$ cat src/rtl/approx_add_pkg.sv
// Shared types and constants for controllers that time-multiplex the approximate adder.
package approx_add_pkg;
  localparam int ADD_W     = 16;
  localparam int SUM_W     = ADD_W + 1;
  localparam int TAG_MAX_W = 3;

  typedef struct packed {
    logic [ADD_W-1:0] a;
    logic [ADD_W-1:0] b;
  } add_req_t;

  typedef struct packed {
    logic [SUM_W-1:0]     sum;
    logic [TAG_MAX_W-1:0] id;
  } add_rsp_t;

  // Index width that never collapses to zero bits.
  function automatic int clog2_min1(input int n);
    return (n <= 2) ? 1 : $clog2(n);
  endfunction
endpackage

$ cat src/rtl/approx_add_share_ctrl_rr_arb.sv
// Round-robin arbiter: search starts at ptr and wraps; gnt is one-hot when en, else zero.
module rr_arb
  import approx_add_pkg::*;
#(
  parameter int N     = 4,
  parameter int IDX_W = clog2_min1(N)
) (
  input  logic [N-1:0]     req,
  input  logic [IDX_W-1:0] ptr,
  input  logic             en,
  output logic [N-1:0]     gnt,
  output logic [IDX_W-1:0] gnt_idx
);
  logic             found;
  logic [IDX_W:0]   cand;

  always_comb begin
    found   = 1'b0;
    gnt_idx = '0;
    gnt     = '0;
    cand    = '0;
    for (int k = 0; k < N; k++) begin
      // One extra bit holds ptr+k before the modulo-N wrap.
      cand = (IDX_W+1)'(ptr) + (IDX_W+1)'(k);
      if (cand >= (IDX_W+1)'(N)) cand = cand - (IDX_W+1)'(N);
      if (!found && req[cand[IDX_W-1:0]]) begin
        found   = 1'b1;
        gnt_idx = cand[IDX_W-1:0];
      end
    end
    if (en && found) gnt[gnt_idx] = 1'b1;
  end
endmodule

$ cat src/rtl/approx_add_share_ctrl.sv
// Shares one external approximate adder between NREQ requesters through a 2-stage pipeline.
// Optional error monitor (exact reference, err_cnt/err_max) enabled by APPROX_ERR_MON_EN.
module approx_add_share_ctrl
  import approx_add_pkg::*;
#(
  parameter int NREQ = 4,
  parameter int W    = ADD_W,
  parameter int ID_W = clog2_min1(NREQ)
) (
  input  logic              clk,
  input  logic              rst_n,
  input  logic [NREQ-1:0]   req_valid,
  output logic [NREQ-1:0]   req_ready,
  input  logic [NREQ*W-1:0] req_a,
  input  logic [NREQ*W-1:0] req_b,
  output logic [W-1:0]      add_a,
  output logic [W-1:0]      add_b,
  input  logic [W:0]        add_o,
  output logic              rsp_valid,
  input  logic              rsp_ready,
  output logic [W:0]        rsp_sum,
  output logic [ID_W-1:0]   rsp_id,
  output logic              busy
`ifdef APPROX_ERR_MON_EN
  ,
  output logic [15:0]       err_cnt,
  output logic [W:0]        err_max
`endif
);
  logic            s1_vld, s2_vld;
  logic [ID_W-1:0] s1_id;
  logic [ID_W-1:0] rr_ptr;
  logic [NREQ-1:0] gnt;
  logic [ID_W-1:0] gnt_idx;
  logic [ID_W-1:0] ptr_next;
  logic            s2_free, s1_adv, s1_free, xfer;
  logic [W-1:0]    a_arr [NREQ];
  logic [W-1:0]    b_arr [NREQ];

  generate
    for (genvar gi = 0; gi < NREQ; gi++) begin : g_unpack
      assign a_arr[gi] = req_a[gi*W +: W];
      assign b_arr[gi] = req_b[gi*W +: W];
    end
  endgenerate

  assign s2_free = !s2_vld || rsp_ready;
  assign s1_adv  = s1_vld && s2_free;
  assign s1_free = !s1_vld || s1_adv;

  // Grants are suppressed while reset is held so nothing appears accepted.
  rr_arb #(.N(NREQ), .IDX_W(ID_W)) u_arb (
    .req     (req_valid),
    .ptr     (rr_ptr),
    .en      (s1_free && rst_n),
    .gnt     (gnt),
    .gnt_idx (gnt_idx)
  );

  assign req_ready = gnt;
  assign xfer      = |gnt;
  assign ptr_next  = (gnt_idx == ID_W'(NREQ-1)) ? '0 : gnt_idx + ID_W'(1);

  always_ff @(posedge clk or negedge rst_n) begin
    if (!rst_n) begin
      s1_vld  <= 1'b0;
      s2_vld  <= 1'b0;
      s1_id   <= '0;
      rr_ptr  <= '0;
      add_a   <= '0;
      add_b   <= '0;
      rsp_sum <= '0;
      rsp_id  <= '0;
    end else begin
      if (xfer) begin
        add_a  <= a_arr[gnt_idx];
        add_b  <= b_arr[gnt_idx];
        s1_id  <= gnt_idx;
        rr_ptr <= ptr_next;
        s1_vld <= 1'b1;
      end else if (s1_adv) begin
        s1_vld <= 1'b0;
      end
      // Adder output is captured as-is; approximation error is intentionally kept.
      if (s1_adv) begin
        rsp_sum <= add_o;
        rsp_id  <= s1_id;
        s2_vld  <= 1'b1;
      end else if (rsp_ready) begin
        s2_vld  <= 1'b0;
      end
    end
  end

  assign rsp_valid = s2_vld;
  assign busy      = s1_vld || s2_vld;

`ifdef APPROX_ERR_MON_EN
  logic [W:0] exact_s2;
  logic [W:0] err_diff;

  assign err_diff = (rsp_sum >= exact_s2) ? (rsp_sum - exact_s2) : (exact_s2 - rsp_sum);

  always_ff @(posedge clk or negedge rst_n) begin
    if (!rst_n) begin
      exact_s2 <= '0;
      err_cnt  <= '0;
      err_max  <= '0;
    end else begin
      if (s1_adv) exact_s2 <= {1'b0, add_a} + {1'b0, add_b};
      if (rsp_valid && rsp_ready && (rsp_sum != exact_s2)) begin
        if (err_cnt != 16'hFFFF) err_cnt <= err_cnt + 16'd1;
        if (err_diff > err_max)  err_max <= err_diff;
      end
    end
  end
`endif
endmodule

$ cat config.mk
export PLATFORM = asap7
export DESIGN_NAME = approx_add_share_ctrl
export DESIGN_NICKNAME = d
export VERILOG_FILES = /design/src/rtl/approx_add_pkg.sv /design/src/rtl/approx_add_share_ctrl_rr_arb.sv /design/src/rtl/approx_add_share_ctrl.sv
export SDC_FILE = /design/constraint.sdc
export NUM_CORES = 1
export LEC_CHECK = 0
export ABC_AREA = 1
export ABC_CLOCK_PERIOD_IN_PS = 380
export BUFFER_PORTS_ARGS = -buffer_cell BUFx3_ASAP7_75t_R
export CAP_MARGIN = 25
export CORE_MARGIN = 1
export CORE_UTILIZATION = 30
export CORNER = TC
export DETAILED_ROUTE_END_ITERATION = 16
export HOLD_SLACK_MARGIN = 10.0
export MAX_ROUTING_LAYER = M5
export PLACE_DENSITY = 0.52
export SLEW_MARGIN = 5
export SYNTH_ARGS = -nofsm -noshare
export SYNTH_HDL_FRONTEND = slang
export SYNTH_SLANG_ARGS = --single-unit
$ cat constraint.sdc
# times in ps, capacitances in fF
create_clock -name clk -period 380 [get_ports clk]
set_input_delay 38 -clock clk [delete_from_list [all_inputs] [get_ports clk]]
set_output_delay 38 -clock clk [all_outputs]
set_load 1 [all_outputs]
==> flow_summary.ini <==
[timing]
setup_ws_ps = -43.6
finClkSkew_ps = 3.85
fin_crit_ps = 424
relSlewSlack_pct = 45.7
setup_violations = 27
hold_viol = 0
worst_slew_pin_slew_ps = 174
finalCritPeriodShare_pct = 111
setup-tns-final_ps = -277
maxSlewViolCount = 0
rsz0062_at_grt = true
clock.fmax_ghz = 2.36

[setup_path]
critPathMaxStageDelay_ps = 78
crit_type = reg2out
timing.rr.start = rr_ptr[0]$_DFFE_PN0P_
cp-start-kind = flip-flop
required_ps = 342
critPathCaptureType = primary output
path_cells = BUFx3, NAND2x2, OAI21x1, BUFx3, NOR2x1, NOR2x1, NAND3x2, NAND2x2, AND2x4, NAND2x2, INVx1, BUFx3
cp_slowest_cell = DFFASRHQNx1
rr_endpoint = add_b[5]$_DFFE_PN0P_
rrSetupSlack_ps = -13
critPathCapture = req_ready[2]
crit_fanout = 4
cp-startpoint = rr_ptr[0]$_DFFE_PN0P_
cp.arrival_ps = 386
reg2reg_depth = 14

[final_layout]
diodes = 0
fin_util_pct = 45.1
final_common_cell = BUFx3
num-nets-final = 1082
layout-drive-gt1-share_pct = 44.4
final_cell_mix = 238 x BUFx3, 97 x NOR2x1, 89 x INVx1, 79 x AOI21x1, 63 x NAND2x1
area_delta_synth_final_pct = 49.3
n_fill_cell = 1228

[logic_synthesis]
synth_comb_area_leader = simple AND/OR/NAND/NOR gates
yosys.area.top_type = DFFASRHQNx1
synth_compound_area_share_pct = 22.8
synth.avg_cell_area_um2 = 0.120
synth-simple-area-share_pct = 34.4
synth.top_cell.area_share_pct = 31.2
synth_xor_area_share_pct = 0.483
ys.warnings.count = 1
seq_area_frac_synth_pct = 31.2
synthTopCellsByArea = DFFASRHQNx1 31%, AOI21x1 13%, NOR2x1 12%
syn-cell-area_um2 = 69.4
synth_fa_ha_area_share_pct = 0
ys_ff_latch = 57
synth_cells = 576
yosysUniqueCellTypes = 29

[detailed_routing]
routed_via_density = 5.87
vias = 6147
ant_nets = 0
routedWlPerCell_um = 1.89
wl_um = 1980
dr.pass1.iters = 2
drc = 0
drt-initial-drc-count = 66

[power_and_ir_drop]
ir_worst_vdd_mv = 5.19
p_total_uw = 2270
power_leakage_uw = 0.0805
p_per_area_nw_per_um2 = 21900

[floorplanning]
dieWidth_um = 17.2
start_util_pct = 30.2
rows = 56
die_area_um2 = 296
core_um2 = 229
die_height_um = 17.2
io_pins = 209

[grt]
grt_first_pass_wirelength_um = 3030
track_usage_pct = 10.4
globalRouteOverflowTotal = 0
grt_max_degree = 58
grt_pass1_vias = 6234

[clock_tree]
clock-sinks = 57
cts_buffer_depth = 2
clock_latency_ps = 62
cts_tree = done
cts_root_buf = BUFx4
clkTransAtPathRegs_ps = 22
numCtsBuffers = 9
htreeDepth = 3

[place]
port_buffers = 208
gp_congestion = 0.616
dpl.hpwl_um = 1490

[flow_run]
max-cap-violations = 0

[outcome]
outcome = finished, violations left
violations = negative setup slack

[min_path]
hp-class = in2reg
per-stage QoR:
step,std cells,worst slack [ps],cell area [µm²],hold WS (ps)
finish,1047,-43.6,104,12.4
global placement,941,8.95,92.9,61.0
detailed placement,941,-2.04,92.9,61.7
global route,1047,-58.7,104,9.69
CTS,1016,-45.1,100,10.1
floorplan,632,29.5,71.8,16.8
registers in the layout, summed over array words and instances, names as in the netlist:
register,flops
rsp_sum,17
add_b,16
rsp_id,2
rr_ptr,2
rsp_valid,1
s1_id,2
add_a,16
s1_vld,1
worst max-delay path: cells and delay by family, from the launching register on:
kind / cells / cell delay (ps)
AOI/OAI and AO/OA: 1 / 19
buffers and inverters: 4 / 86
DFF: 1 / 78
and+or+nand+nor: 7 / 137
cell type report:
type	instances	area (µm²)	area share, %
clock inverter	3	0.248	0.239
timing repair buffer	322	29.7	28.7
clock buffer	13	1.57	1.52
sequential	57	21.6	20.9
multi-input combinational	390	40.5	39.1
tie	57	2.49	2.41
inverter	93	4.20	4.06
tap	112	3.27	3.15
kinds of logic (layout without fill, tap and decap cells):
kind of cell              count (synthesis)  count (layout)
AOI/OAI and AO/OA                       145             145
buffers and inverters                   128             431
DFF                                      57              57
and+or+nand+nor                         243             243
xor gates and xnor gates                  2               2
other                                     1              57
worst min-delay path by stage:
stage | depth (start not counted) | slack [ps] | start | endpoint
2_1_floorplan | 0 | 17 | rst_n | add_a[0]$_DFFE_PN0P_
3_3_place_gp | 1 | 61 | s1_id[0]$_DFFE_PN0P_ | s1_id[0]$_DFFE_PN0P_
3_5_place_dp | 1 | 62 | s1_id[0]$_DFFE_PN0P_ | s1_id[0]$_DFFE_PN0P_
4_1_cts | 5 | 10 | req_a[39] | add_a[7]$_DFFE_PN0P_
5_1_grt | 4 | 10 | req_b[34] | add_b[2]$_DFFE_PN0P_
6_report | 5 | 12 | req_b[18] | add_b[2]$_DFFE_PN0P_
synth_stat cells:
master       number
AND2x2           12
AND2x4            1
AND3x1            3
AO21x1           30
AOI21x1          79
BUFx12f           1
BUFx2            15
BUFx3             8
BUFx4f            2
BUFx5             1
BUFx6f            8
DFFASRHQNx1      57
INVx1            90
INVx2             2
INVx4             1
NAND2x1          67
NAND2x2           3
NAND3x1          24
NAND3x2           2
NOR2x1           99
NOR2x2            2
NOR3x1            1
OA21x2           17
OAI21x1          18
OAI22x1           1
OR2x2            29
TIEHIx1           1
XNOR2x2           1
XOR2x1            1
what timing repair did:
item                                    in CTS  in global routing
endpoints found under the setup margin       5                 31
setup buffers                               16                  9
resized for setup                           15                 20
gates cloned                                 2                  5
endpoints found under the hold margin       32                 17
hold buffers                                41                 18
pin swaps                                   19                 35
metal layers:
| metal | share of wire [%] | vias to the layer above | GRT usage (%) | wire, µm |
|---|---|---|---|---|
| M7 | 0 | - | - | 0 |
| M2 | 35 | 3194 | 15.9 | 701 |
| M4 | 6.2 | 181 | 2.05 | 122 |
| M3 | 49 | 347 | 16.4 | 977 |
| M1 | - | 2425 | - | - |
| M6 | 0 | 0 | - | 0 |
| M5 | 9.0 | 0 | 4.51 | 178 |
power breakdown:
group	internal (µW)	switching (µW)	total, µW
clock network	79.1	71.7	151
registers	317	60.4	377
logic	825	918	1740
No activity file was read; power rests on OpenSTA's default activity.
